[src/rtl/game_2048_pkg.sv]
// Shared types for the 2048 input path: direction tokens, button FSM states
// and the default debounce interval.
package game_2048_pkg;

    typedef enum logic [1:0] {
        DIR_RIGHT = 2'd0,
        DIR_UP    = 2'd1,
        DIR_DOWN  = 2'd2,
        DIR_LEFT  = 2'd3
    } dir_t;

    typedef enum logic [2:0] {
        ST_IDLE     = 3'd0,
        ST_PRESS_DB = 3'd1,
        ST_ISSUE    = 3'd2,
        ST_WAIT_REL = 3'd3,
        ST_REL_DB   = 3'd4
    } btn_state_t;

    // 20 ms at 50 MHz
    localparam int DEBOUNCE_CYCLES_DEFAULT = 1_000_000;

endpackage

[src/rtl/sync_2ff.sv]
// Two-flop synchronizer, WIDTH bits wide, with a configurable reset value so
// that idle-high inputs come out of reset in their inactive level.
module sync_2ff #(
    parameter int              WIDTH     = 1,
    parameter logic [WIDTH-1:0] RESET_VAL = '0
) (
    input  logic             clk,
    input  logic             rst,
    input  logic [WIDTH-1:0] d,
    output logic [WIDTH-1:0] q
);

    logic [WIDTH-1:0] meta_q, meta_d;
    logic [WIDTH-1:0] sync_q, sync_d;

    always_comb begin
        meta_d = d;
        sync_d = meta_q;
    end

    always_ff @(posedge clk) begin
        if (rst) begin
            meta_q <= RESET_VAL;
            sync_q <= RESET_VAL;
        end else begin
            meta_q <= meta_d;
            sync_q <= sync_d;
        end
    end

    assign q = sync_q;

endmodule

[src/rtl/button_move_encoder.sv]
// Debounces the four raw buttons and turns each physical press into exactly
// one direction token handed to the game core over valid/ready.
//   state    | meaning
//   IDLE     | waiting for a press while moves are enabled
//   PRESS_DB | candidate mask must stay stable DEBOUNCE_CYCLES cycles
//   ISSUE    | token offered, held until the consumer takes it
//   WAIT_REL | waiting for all buttons released
//   REL_DB   | release must stay stable DEBOUNCE_CYCLES cycles
module button_move_encoder
    import game_2048_pkg::*;
#(
    parameter int DEBOUNCE_CYCLES = DEBOUNCE_CYCLES_DEFAULT
) (
    input  logic       clk,
    input  logic       rst,
    input  logic [3:0] buttons,
    input  logic       move_en,
    input  logic       move_ready,
    output logic       move_valid,
    output logic [1:0] move_dir,
    output logic       pressed
);

    localparam int               CNT_W   = $clog2(DEBOUNCE_CYCLES);
    localparam logic [CNT_W-1:0] CNT_MAX = CNT_W'(DEBOUNCE_CYCLES - 1);

    logic [3:0] btn_sync;
    logic [3:0] p;

    btn_state_t       state_q, state_d;
    logic [CNT_W-1:0] cnt_q, cnt_d;
    logic [3:0]       cand_q, cand_d;
    dir_t             dir_q, dir_d;
    logic             discard_q, discard_d;
    logic             cand_onehot;
    dir_t             cand_dir;

    sync_2ff #(
        .WIDTH    (4),
        .RESET_VAL(4'b1111)
    ) u_sync (
        .clk(clk),
        .rst(rst),
        .d  (buttons),
        .q  (btn_sync)
    );

    assign p = ~btn_sync;

    assign cand_onehot = (cand_q != 4'd0) && ((cand_q & (cand_q - 4'd1)) == 4'd0);

    always_comb begin
        cand_dir = DIR_RIGHT;
        case (cand_q)
            4'b0010: cand_dir = DIR_UP;
            4'b0100: cand_dir = DIR_DOWN;
            4'b1000: cand_dir = DIR_LEFT;
            default: cand_dir = DIR_RIGHT;
        endcase
    end

    always_comb begin
        state_d   = state_q;
        cnt_d     = cnt_q;
        cand_d    = cand_q;
        dir_d     = dir_q;
        discard_d = discard_q;
        case (state_q)
            ST_IDLE: begin
                // A press that began while moves were disabled stays ignored until released.
                if (p == 4'd0) begin
                    discard_d = 1'b0;
                end else if (!discard_q) begin
                    if (move_en) begin
                        cand_d  = p;
                        cnt_d   = '0;
                        state_d = ST_PRESS_DB;
                    end else begin
                        discard_d = 1'b1;
                    end
                end
            end
            ST_PRESS_DB: begin
                if (p != cand_q) begin
                    if (p == 4'd0) begin
                        state_d = ST_IDLE;
                    end else begin
                        cand_d = p;
                        cnt_d  = '0;
                    end
                end else if (cnt_q == CNT_MAX) begin
                    if (cand_onehot) begin
                        dir_d   = cand_dir;
                        state_d = ST_ISSUE;
                    end else begin
                        state_d = ST_WAIT_REL;
                    end
                end else begin
                    cnt_d = cnt_q + 1'b1;
                end
            end
            ST_ISSUE: begin
                if (move_ready) state_d = ST_WAIT_REL;
            end
            ST_WAIT_REL: begin
                if (p == 4'd0) begin
                    cnt_d   = '0;
                    state_d = ST_REL_DB;
                end
            end
            ST_REL_DB: begin
                if (p != 4'd0) begin
                    state_d = ST_WAIT_REL;
                end else if (cnt_q == CNT_MAX) begin
                    state_d = ST_IDLE;
                end else begin
                    cnt_d = cnt_q + 1'b1;
                end
            end
            default: state_d = ST_IDLE;
        endcase
    end

    always_ff @(posedge clk) begin
        if (rst) begin
            state_q   <= ST_IDLE;
            cnt_q     <= '0;
            cand_q    <= 4'd0;
            dir_q     <= DIR_RIGHT;
            discard_q <= 1'b0;
        end else begin
            state_q   <= state_d;
            cnt_q     <= cnt_d;
            cand_q    <= cand_d;
            dir_q     <= dir_d;
            discard_q <= discard_d;
        end
    end

    assign move_valid = (state_q == ST_ISSUE);
    assign move_dir   = dir_q;
    assign pressed    = (state_q == ST_ISSUE) || (state_q == ST_WAIT_REL) ||
                        (state_q == ST_REL_DB);

endmodule

[config.mk]
export PLATFORM = ihp-sg13g2
export DESIGN_NAME = button_move_encoder
export DESIGN_NICKNAME = d
export VERILOG_FILES = /design/src/rtl/game_2048_pkg.sv /design/src/rtl/sync_2ff.sv /design/src/rtl/button_move_encoder.sv
export SDC_FILE = /design/constraint.sdc
export NUM_CORES = 1
export LEC_CHECK = 0
export BUFFER_PORTS_ARGS = -buffer_cell sg13g2_buf_2
export CORE_ASPECT_RATIO = 1.1
export CORE_MARGIN = 20
export CORE_UTILIZATION = 45
export CTS_CLUSTER_SIZE = 5
export DETAILED_ROUTE_END_ITERATION = 10
export PLACE_DENSITY = 0.74
export REMOVE_ABC_BUFFERS = 1
export SYNTH_ARGS = -nofsm -noshare
export SYNTH_HDL_FRONTEND = slang
export SYNTH_SLANG_ARGS = --single-unit
[constraint.sdc]
create_clock -name clk -period 1.14 [get_ports clk]
set_input_delay 0.114 -clock clk [delete_from_list [all_inputs] [get_ports clk]]
set_output_delay 0.114 -clock clk [all_outputs]
set_load 0.05 [all_outputs]
==> results of run 1 <==
[report_power, final]
group / switching, mW / internal (mW)
logic: 0.778 / 0.727
clock network: 0.294 / 0.294
registers: 0.0519 / 1.91
total: 1.12 / 2.94
[what timing repair did]
item,4_1_cts,5_1_grt
setup buffers,13,16
hold endpoints to repair,0,0
setup endpoints to repair,26,30
resized for setup,31,27
pin swaps,39,50
[Yosys cell counts (all sizes together) (8+ instances only)]
| library cell | instances | area share, % |
|---|---|---|
| inv | 9 | 1.2 |
| buf | 16 | 4.3 |
| nand4 | 13 | 3.4 |
| nor3 | 8 | 1.8 |
| nor2b | 8 | 1.8 |
| nand3 | 15 | 3.3 |
| dfrbpq | 38 | 45 |
| or2 | 12 | 2.6 |
| o21ai | 17 | 3.7 |
| a21oi | 32 | 7.1 |
| nand2 | 22 | 3.9 |
| nor2 | 26 | 4.6 |
[flip-flops by register name, indices dropped and copies added, names as in the netlist]
signal	flops
state_q	3
move_dir	2
cand_q	4
cnt_q	20
u_sync.meta_q	4
u_sync.q	4
discard_q	1
[worst max-delay path, delay by kind of cell, from the launching register on]
family,cells,cell delay [ns]
compound gates,1,0.06
xor+xnor,1,0.14
buf+inv,2,0.18
flops,1,0.21
simple gates,4,0.57
[layout make-up]
class	count	area [µm²]
fillers	424	3017
multi-input cells	209	2157
flip-flops and latches	38	1878
repair buffers	124	1100
tie cells	38	275.8
clock buffers	9	130.6
inverters	9	48.99
clock inverters	2	10.89
[per-stage QoR]
stage | cells | utilization, % | worst slack, ns | area, µm² | setup TNS [ns]
2_1_floorplan | 294 | - | -0.1894 | 4229 | -3.031
3_3_place_gp | 396 | 58.61 | -0.1751 | 5051 | -2.435
3_5_place_dp | 396 | 58.61 | -0.1977 | 5051 | -2.915
4_1_cts | 418 | 62.88 | -0.1434 | 5420 | -2.133
5_1_grt | 429 | 64.99 | -0.2594 | 5601 | -5.330
6_report | 429 | 64.99 | -0.1446 | 5601 | -2.654
[per-layer routing]
metal / global-route usage (%) / up-vias / share of wire, %
Metal4: 0.07716 / 0 / 5.1
Metal3: 9.030 / 63 / 39
Metal2: 17.08 / 1016 / 56
Metal5: 0 / - / 0
Metal1: - / 1272 / -
[cells by family (layout without fill, tap and decap cells)]
group / after synthesis / in the layout
AOI/OAI and AO/OA: 60 / 60
xor gates and xnor gates: 8 / 8
buffers and inverters: 25 / 144
DFF: 38 / 38
muxes: 2 / 2
other: 1 / 38
and+or+nand+nor: 139 / 139
[path summary, 6_finish.rpt]
check	from	endpoint
hold reg to reg	u_sync.meta_q[2]$_SDFF_PP1_	u_sync.q[2]$_SDFF_PP1_
setup reg to reg	u_sync.q[2]$_SDFF_PP1_	cnt_q[19]$_SDFFE_PP0P_
hold / removal	buttons[0]	u_sync.meta_q[0]$_SDFF_PP1_
setup / recovery	u_sync.q[2]$_SDFF_PP1_	cnt_q[19]$_SDFFE_PP0P_
==> out/metrics.cfg, run 1 <==
[routing]
route.metal4.wl_um=427
dr.pass1.iters=4
routed-wl-metal3_mm=3.264
viasPerCell=5.480
post-route-drc-count=0
route.detailed.wl_per_inst_um=19.45
initialDrtViolationCount=177
postRouteAntennaNets=0
routed_wirelength_mm=8.346
routed-via-count=2351
routedLengthmetal2_mm=4.654

[placed_design]
finalWeightedCongestion=0.4701
port_buf_inserts=11
place.detailed.hpwl_mm=5.912

[timing]
max_freq_mhz=778.4
number_of_max_fanout_violations_in_the_final_report=0
setup_viol=26
worst_slew_margin_rel_pct=91.47
final_max_slew_viol_count=0
fin_skew_ns=0.005051
setup_ws_ns=-0.1446
unrepaired_setup_endpoints_after_global_routing=yes
final.hold.worst_slack_ns=0.05852
finalHoldViolations=0
worst_pin_slew_ns=0.2140
layout_worst_path_cycle_share_pct=112.7
min_period_ns=1.285

[cells_and_area]
area_growth_pct=35.34
antennaDiodeCount=0
finish.net_count=437
fraction_of_layout_instances_using_a_drive_strength_above_1_pct=20.51
most_common_cell_after_layout_fill_and_taps_aside=buf_1
layout_common_cells=84 x buf_1, 38 x tiehi, 30 x buf_2

[die]
die_height_um=140.6
die_area_um2=18480
core_area_um2=8618
core.rowCount=25
tapCellCount=0
initial_utilization_pct=48.02
die_width_um=131.4
ioPinCount=12

[logic_synthesis]
synth_cells=273
yosys.cell_types.count=33
synth_comb_area_leader=simple AND/OR/NAND/NOR gates
synth_ff_type=dfrbpq_1
yosysWarningCount=1
synth-seq-area-share_pct=44.98
postSynthRegisterBits=38
synth_simple_gate_area_share_pct=31.70
syn_area_um2=4139
yosys.area_share.xor_xnor_pct=2.806
synth.avg_cell_area_um2=15.16
synth_mux_area_share_pct=0.8769
synth-compound-area-share_pct=13.98

[pwr]
power.density_nw_per_um2=724.8
leakage_component_of_the_power_nw=222.3
ir_drop_worst_case_vdd_mv=7.465
power_mw=4.060

[clock_tree]
cts_hold_repair.buffers=0
cts_max_path_buffers=2
clkTransAtPathRegs_ns=0.04
clk_latency_ns=0.22
numClockSinks=38
tritoncts=built
tritoncts.num_buffers=9
ctsHtreeMaxLevel=3
root_buffer=buf_4

[worst_setup_path]
startpoint_type=flop
required_arrival_time_at_the_worst_endpoint_ns=1.24
timing.critical_path.slowest_stage_cell=dfrbpq_2
timing.critical_path.fanout_max=7
crit_type=flop to flop
crit_arrival_ns=1.39
crit_chain=xor2_1, nand4_1, or2_2, buf_2, and2_2, buf_8, or3_1, a21oi_1
timing.critical_path.to_type=flop
max_stage_delay_ns=0.21
setup.reg_to_reg.worst_slack_ns=-0.14
worst-r2r-cell-count=8

[status]
run_status=finished with violations
violations=negative setup slack

[hold_path]
worstHoldPathCells=2
timing.hold.worst.class=input pin to flop

[global_route]
overflow=0
grt_pass1_wl_mm=13.24
global_route_usage_sum_pct=6.269
number_of_antenna_violations_at_the_first_check_in_global_routing=0
grt_pass1_vias=2288
largest_net_degree_at_the_start_of_global_routing=9

[job]
drv_cap=0

(Power assumes the default switching activity.)
==> run 2: changes to the inputs <==
--- a/config.mk
+++ b/config.mk
@@ -11,7 +11,7 @@
 export CORE_UTILIZATION = 45
 export CTS_CLUSTER_SIZE = 5
 export DETAILED_ROUTE_END_ITERATION = 10
-export PLACE_DENSITY = 0.74
+export PLACE_DENSITY_LB_ADDON = 0.08
 export REMOVE_ABC_BUFFERS = 1
 export SYNTH_ARGS = -nofsm -noshare
 export SYNTH_HDL_FRONTEND = slang
==> run 2 against run 1 <==
Against the previous run:
- the flow still finishes with violations (negative setup slack)
- utilization is 1.6 points higher
- via count is 0.72% lower
- worst setup slack worse by 0.059 ns
- fmax is 4.4% lower
- register-to-register slack worse by 0.06 ns
- critical path depth is 1 higher
- routed wire length is 6.0% lower
- non-clock buffer count is 13 higher
- power is 1.3% higher
- critical path type unchanged
- critical endpoint is now cnt_q[7]$_SDFFE_PP0P_
- highest routed layer unchanged
==> out/metrics.cfg, run 2 (synthesis results as in run 1) <==
[routing]
routed-via-count=2334  ; -0.72%
route.detailed.wl_per_inst_um=17.76  ; -8.7%
viasPerCell=5.281  ; -3.6%
dr.pass1.iters=4  ; unchanged
routed_wirelength_mm=7.849  ; -6.0%
post-route-drc-count=0  ; unchanged
postRouteAntennaNets=0  ; unchanged
initialDrtViolationCount=126  ; -29%

[worst_setup_path]
crit_type=flop to flop
crit_arrival_ns=1.46  ; +0.07 ns
setup.reg_to_reg.worst_slack_ns=-0.20  ; -0.06 ns
timing.critical_path.to_type=flop
critical_path.most_common_cell=buf_1
crit_chain=xor2_1, nand4_1, or2_2, buf_1, buf_1, a21oi_2, buf_1, xnor2_1, nor2_1
crit_family=simple AND/OR/NAND/NOR gates
startpoint_type=flop
required_arrival_time_at_the_worst_endpoint_ns=1.25  ; about the same
r2r_start=cand_q[1]$_SDFFE_PP0P_
regToRegEndpoint=cnt_q[7]$_SDFFE_PP0P_
timing.critical_path.fanout_max=6  ; -1
worst-r2r-cell-count=9  ; +1
max_stage_delay_ns=0.20  ; about the same
timing.critical_path.slowest_stage_cell=dfrbpq_2
path_buf_inv=3  ; +1

[placed_design]
port_buf_inserts=11  ; unchanged
finalWeightedCongestion=0.4715  ; +0.30%
place.detailed.hpwl_mm=5.832  ; -1.4%
detailed_place.area_um2=5104  ; +1.0%

[die]
die_area_um2=18480  ; unchanged
die_width_um=131.4  ; unchanged
core_area_um2=8618  ; unchanged
initial_utilization_pct=48.02  ; unchanged
tapCellCount=0  ; unchanged
die_height_um=140.6  ; unchanged
ioPinCount=12  ; unchanged
core.rowCount=25  ; unchanged

[global_route]
grt_pass1_wl_mm=12.82  ; -3.2%
global_route_usage_sum_pct=6.099  ; -0.17 points
overflow=0  ; unchanged
largest_net_degree_at_the_start_of_global_routing=9  ; unchanged
number_of_antenna_violations_at_the_first_check_in_global_routing=0  ; unchanged
grt_pass1_vias=2312  ; +1.0%

[timing]
setup_viol=28  ; +7.7%
number_of_max_fanout_violations_in_the_final_report=0  ; unchanged
fin_skew_ns=0.005640  ; +0.0005886 ns
timing.setup.tns_ns=-3.824  ; -1.169 ns
setup_ws_ns=-0.2037  ; -0.05911 ns
final.hold.worst_slack_ns=0.05068  ; -0.007842 ns
worst_pin_slew_ns=0.2192  ; +0.005249 ns
min_period_ns=1.344  ; +0.05911 ns
layout_worst_path_cycle_share_pct=117.9  ; +5.2 points
max_freq_mhz=744.2  ; -4.4%
finalHoldViolations=0  ; unchanged
final_max_slew_viol_count=0  ; unchanged
worst_slew_margin_rel_pct=91.26  ; -0.21 points
unrepaired_setup_endpoints_after_global_routing=yes

[cells_and_area]
final_core_utilization_pct=66.59  ; +1.6 points
flip_flop_count_of_the_largest_register_all_copies_and_words_added=20  ; unchanged
area_growth_pct=38.67
fillers=447  ; +5.4%
fraction_of_layout_instances_using_a_drive_strength_above_1_pct=21.27  ; +0.75 points
largest_register=cnt_q
antennaDiodeCount=0  ; unchanged
layout_common_cells=94 x buf_1, 38 x tiehi, 31 x buf_2
final_cell_area_um2=5739  ; +2.5%
most_common_cell_after_layout_fill_and_taps_aside=buf_1
finish.net_count=450  ; +3.0%

[clock_tree]
clkTransAtPathRegs_ns=0.04  ; about the same
numClockSinks=38  ; unchanged
tritoncts=built
root_buffer=buf_4
clk_latency_ns=0.23  ; about the same
cts_max_path_buffers=2  ; unchanged
cts_hold_repair.buffers=0  ; unchanged
ctsHtreeMaxLevel=3  ; unchanged
tritoncts.num_buffers=9  ; unchanged

[status]
run_status=finished with violations
violations=negative setup slack

[hold_path]
worstHoldPathCells=2  ; unchanged
holdCritStartpoint=buttons[3]
hold_path_end=u_sync.meta_q[3]$_SDFF_PP1_
timing.hold.worst.class=input pin to flop

[pwr]
power_mw=4.113  ; +1.3%
power.density_nw_per_um2=716.7  ; -1.1%
ir_drop_worst_case_vdd_mv=8.258  ; +11%
leakage_component_of_the_power_nw=210.1  ; -5.5%

[job]
drv_cap=0  ; unchanged

run 2: changes by cell type in the layout (fill, tap and decap cells not counted), sizes merged:
cell  previous run  this run
buf            133       146
run 2: stage by stage:
stage / setup WS [ns] / cells
3_3_place_gp: -0.1700 / 403
4_1_cts: -0.1431 / 428
6_report: -0.2037 / 442
2_1_floorplan: -0.1894 / 294
3_5_place_dp: -0.1911 / 403
5_1_grt: -0.2763 / 442
run 2: report_power, final:
| group | internal [mW] | switching (mW) | total (mW) |
|---|---|---|---|
| combinational | 0.784 | 0.767 | 1.55 |
| sequential | 1.92 | 0.0503 | 1.97 |
| clock | 0.294 | 0.299 | 0.593 |
| total | 3.00 | 1.12 | 4.11 |
run 2: worst max-delay path by stage:
stage,from,endpoint,slack [ns],depth (start not counted)
floorplan,cand_q[3]$_SDFFE_PP0P_,cnt_q[14]$_SDFFE_PP0P_,-0.19,5
global placement,cnt_q[9]$_SDFFE_PP0P_,move_dir[1]$_SDFFE_PP0P_,-0.17,7
detailed placement,u_sync.q[1]$_SDFF_PP1_,cnt_q[9]$_SDFFE_PP0P_,-0.19,7
CTS,u_sync.q[0]$_SDFF_PP1_,move_dir[1]$_SDFFE_PP0P_,-0.14,8
global route,u_sync.q[1]$_SDFF_PP1_,cnt_q[7]$_SDFFE_PP0P_,-0.28,9
finish,cand_q[1]$_SDFFE_PP0P_,cnt_q[7]$_SDFFE_PP0P_,-0.20,9
run 2: cell type report:
class                   count  area [µm²]  share of cell area (%)
multi-input cells         209        2161                   37.65
flip-flops and latches     38        1883                   32.82
repair buffers            137        1228                   21.40
tie cells                  38       275.8                   4.806
clock buffers               9       130.6                   2.276
inverters                   9       48.99                  0.8536
clock inverters             2       10.89                  0.1897
run 2: timing repair:
action,CTS,global route
setup endpoints to repair,30,32
gates resized for setup,37,30
pin swaps,25,42
setup buffers,14,16
run 2: metal layers:
metal / wire, µm / share of wire, % / vias up / global-route usage [%]
Metal5: 0 / 0 / - / 0
Metal4: 201 / 2.6 / 0 / 0
Metal3: 3368 / 43 / 43 / 9.734
Metal2: 4278 / 55 / 998 / 15.41
Metal1: - / - / 1293 / -
==> run 3: changes to the inputs <==
--- a/config.mk
+++ b/config.mk
@@ -12,7 +12,7 @@
 export CTS_CLUSTER_SIZE = 5
 export DETAILED_ROUTE_END_ITERATION = 10
 export PLACE_DENSITY_LB_ADDON = 0.08
-export REMOVE_ABC_BUFFERS = 1
+export SETUP_SLACK_MARGIN = 0.02
 export SYNTH_ARGS = -nofsm -noshare
 export SYNTH_HDL_FRONTEND = slang
 export SYNTH_SLANG_ARGS = --single-unit
==> run 3 against run 2 <==
Against the previous run:
- the run still ends with negative setup slack unresolved
- via count decreased by 4.3%
- critical path type unchanged
- fmax grew 6.7%
- largest power group unchanged
- power shrank 0.83%
- sequential cell count unchanged
- first-iteration DRC count up 22%
- non-clock buffer count shrank 26
- critical endpoint is now cnt_q[15]$_SDFFE_PP0P_
- cell area fell by 2.5%
- clock power rose by 12%
- register-to-register slack gained 0.08 ns
- sequential power is essentially flat
- highest routed layer unchanged
- routed wire length down 3.4%
- worst setup slack better by 0.084 ns
==> out/metrics.cfg, run 3 (synthesis results as in run 1) <==
[placed_design]
placed_cells=387  ; -4.0%
port_buf_inserts=11  ; unchanged
dp_worst_setup_slack_ns=-0.1761  ; +0.01509 ns
place.detailed.hpwl_mm=5.507  ; -5.6%
finalWeightedCongestion=0.4967  ; +5.3%

[status]
violations=negative setup slack
run_status=finished with violations

[pwr]
power.density_nw_per_um2=728.7  ; +1.7%
ir_drop_worst_case_vdd_mv=10.67  ; +29%
power_mw=4.079  ; -0.83%
power.switching_fraction_pct=27.52  ; +0.38 points
total_switching_power_mw=1.122  ; +0.54%
power_frac_comb_pct=35.4  ; -2.3 points
leakage_component_of_the_power_nw=213.4  ; +1.6%
power_frac_seq_pct=48.3  ; +0.4 points
portion_of_total_power_attributed_to_the_clock_network_pct=16.3  ; +1.9 points
p_int_mw=2.956  ; -1.3%

[routing]
routed_wirelength_mm=7.586  ; -3.4%
postRouteAntennaNets=0  ; unchanged
viasPerCell=5.306  ; +0.49%
post-route-drc-count=0  ; unchanged
route.detailed.wl_per_inst_um=18.02  ; +1.5%
routed-via-count=2234  ; -4.3%
dr.pass1.iters=4  ; unchanged
initialDrtViolationCount=154  ; +22%

[worst_setup_path]
worst-r2r-cell-count=7  ; -2
crit_arrival_ns=1.36  ; -0.10 ns
timing.critical_path.fanout_max=8  ; +2
required_arrival_time_at_the_worst_endpoint_ns=1.24  ; about the same
startpoint_type=flop
crit_type=flop to flop
crit_chain=xor2_1, nand4_1, or2_2, and2_2, buf_8, a22oi_1, a21oi_1
setup.reg_to_reg.worst_slack_ns=-0.12  ; +0.08 ns
regToRegEndpoint=cnt_q[15]$_SDFFE_PP0P_
timing.critical_path.slowest_stage_cell=or2_2
r2r_start=u_sync.q[0]$_SDFF_PP1_
max_stage_delay_ns=0.22  ; +0.02 ns
timing.critical_path.to_type=flop

[clock_tree]
cts_hold_repair.buffers=0  ; unchanged
ctsHtreeMaxLevel=3  ; unchanged
root_buffer=buf_4
tritoncts=built
tritoncts.num_buffers=9  ; unchanged
clk_latency_ns=0.23  ; about the same
clkTransAtPathRegs_ns=0.04  ; about the same
cts_max_path_buffers=2  ; unchanged
numClockSinks=38  ; unchanged

[job]
drv_cap=0  ; unchanged

[die]
core.rowCount=25  ; unchanged
ioPinCount=12  ; unchanged
tapCellCount=0  ; unchanged
die_height_um=140.6  ; unchanged
core_area_um2=8618  ; unchanged
die_area_um2=18480  ; unchanged
initial_utilization_pct=48.02  ; unchanged
die_width_um=131.4  ; unchanged

[hold_path]
timing.hold.worst.class=input pin to flop
holdCritStartpoint=buttons[1]
worstHoldPathCells=2  ; unchanged
hold_path_end=u_sync.meta_q[1]$_SDFF_PP1_

[cells_and_area]
antennaDiodeCount=0  ; unchanged
area_growth_pct=35.25
flip_flop_count_of_the_largest_register_all_copies_and_words_added=20  ; unchanged
most_common_cell_after_layout_fill_and_taps_aside=buf_1
ff_latch_area_um2=1885  ; about the same
fraction_of_layout_instances_using_a_drive_strength_above_1_pct=23.75  ; +2.5 points
largest_register=cnt_q
fillers=466  ; +4.3%
area_of_the_multi_input_gates_um2=2203  ; +1.9%
layout_common_cells=78 x buf_1, 38 x tiehi, 26 x buf_2
finish.net_count=424  ; -5.8%
layout.cells.non_filler=421  ; -4.8%

[timing]
number_of_max_fanout_violations_in_the_final_report=0  ; unchanged
final.hold.worst_slack_ns=0.04981  ; -0.0008702 ns
unrepaired_setup_endpoints_after_global_routing=yes
final_max_slew_viol_count=0  ; unchanged
worst_pin_slew_ns=0.2173  ; -0.001879 ns
min_period_ns=1.260  ; -0.08386 ns
setup_ws_ns=-0.1199  ; +0.08386 ns
fin_skew_ns=0.005374  ; -0.0002661 ns
setup_viol=23  ; -18%
finalHoldViolations=0  ; unchanged
worst_slew_margin_rel_pct=91.33  ; about the same
layout_worst_path_cycle_share_pct=110.5  ; -7.4 points
max_freq_mhz=793.7  ; +6.7%

[global_route]
overflow=0  ; unchanged
number_of_antenna_violations_at_the_first_check_in_global_routing=0  ; unchanged
grt_pass1_vias=2251  ; -2.6%
largest_net_degree_at_the_start_of_global_routing=9  ; unchanged
grt_pass1_wl_mm=12.64  ; -1.4%
global_route_usage_sum_pct=5.929  ; -0.17 points

==> run 3: power groups by stage <==
stage | combinational [mW] | sequential, mW | clock (mW)
final | 1.44 | 1.97 | 0.666
after global placement | 1.15 | 1.98 | 0
after detailed placement | 1.16 | 1.97 | 0
after floorplan | 0.807 | 1.97 | 0
after global routing | 1.57 | 1.97 | 0.740
after CTS | 1.38 | 1.96 | 0.694
==> run 3: layout make-up <==
| cell class | instances | share of cell area (%) |
|---|---|---|
| tie cells | 38 | 4.927 |
| clock inverters | 2 | 0.1945 |
| inverters | 9 | 0.9400 |
| flip-flops and latches | 38 | 33.68 |
| clock buffers | 14 | 2.982 |
| multi-input cells | 209 | 39.35 |
| repair buffers | 111 | 17.93 |
==> run 3: worst max-delay path: cells and delay by family (launching register included) <==
family,cells,cell delay (ns)
flip-flops,1,0.20
XOR/XNOR,1,0.13
AO/OA/AOI/OAI,2,0.18
AND/OR/NAND/NOR,3,0.53
buffers and inverters,1,0.09
==> run 3: timing repair <==
item,4_1_cts,5_1_grt
setup buffers,17,4
setup endpoints to repair,29,30
resized for setup,38,25
pin swaps,47,40
==> run 3: worst max-delay path by stage <==
stage                            from                     end  slack, ns
3_3_place_gp   u_sync.q[0]$_SDFF_PP1_  cnt_q[12]$_SDFFE_PP0P_      -0.18
3_5_place_dp   u_sync.q[0]$_SDFF_PP1_  cnt_q[12]$_SDFFE_PP0P_      -0.18
5_1_grt        u_sync.q[2]$_SDFF_PP1_  cnt_q[15]$_SDFFE_PP0P_      -0.21
4_1_cts        u_sync.q[3]$_SDFF_PP1_  cnt_q[10]$_SDFFE_PP0P_      -0.11
2_1_floorplan  cand_q[3]$_SDFFE_PP0P_  cnt_q[12]$_SDFFE_PP0P_      -0.04
6_report       u_sync.q[0]$_SDFF_PP1_  cnt_q[15]$_SDFFE_PP0P_      -0.12
==> run 3: per-stage QoR <==
stage | TNS (ns) | util, % | area, µm²
5_1_grt | -4.222 | 64.95 | 5597
6_report | -1.957 | 64.95 | 5597
3_3_place_gp | -2.639 | 58.40 | 5033
3_5_place_dp | -2.803 | 58.40 | 5033
2_1_floorplan | -0.05240 | - | 4438
4_1_cts | -1.790 | 63.73 | 5492
==> run 3: per-layer routing <==
metal | track usage [%] | wire [µm] | vias up
Metal3 | 8.840 | 3130 | 31
Metal1 | - | - | 1247
Metal4 | 0 | 196 | 0
Metal2 | 15.82 | 4258 | 956
Metal5 | 0 | 0 | -
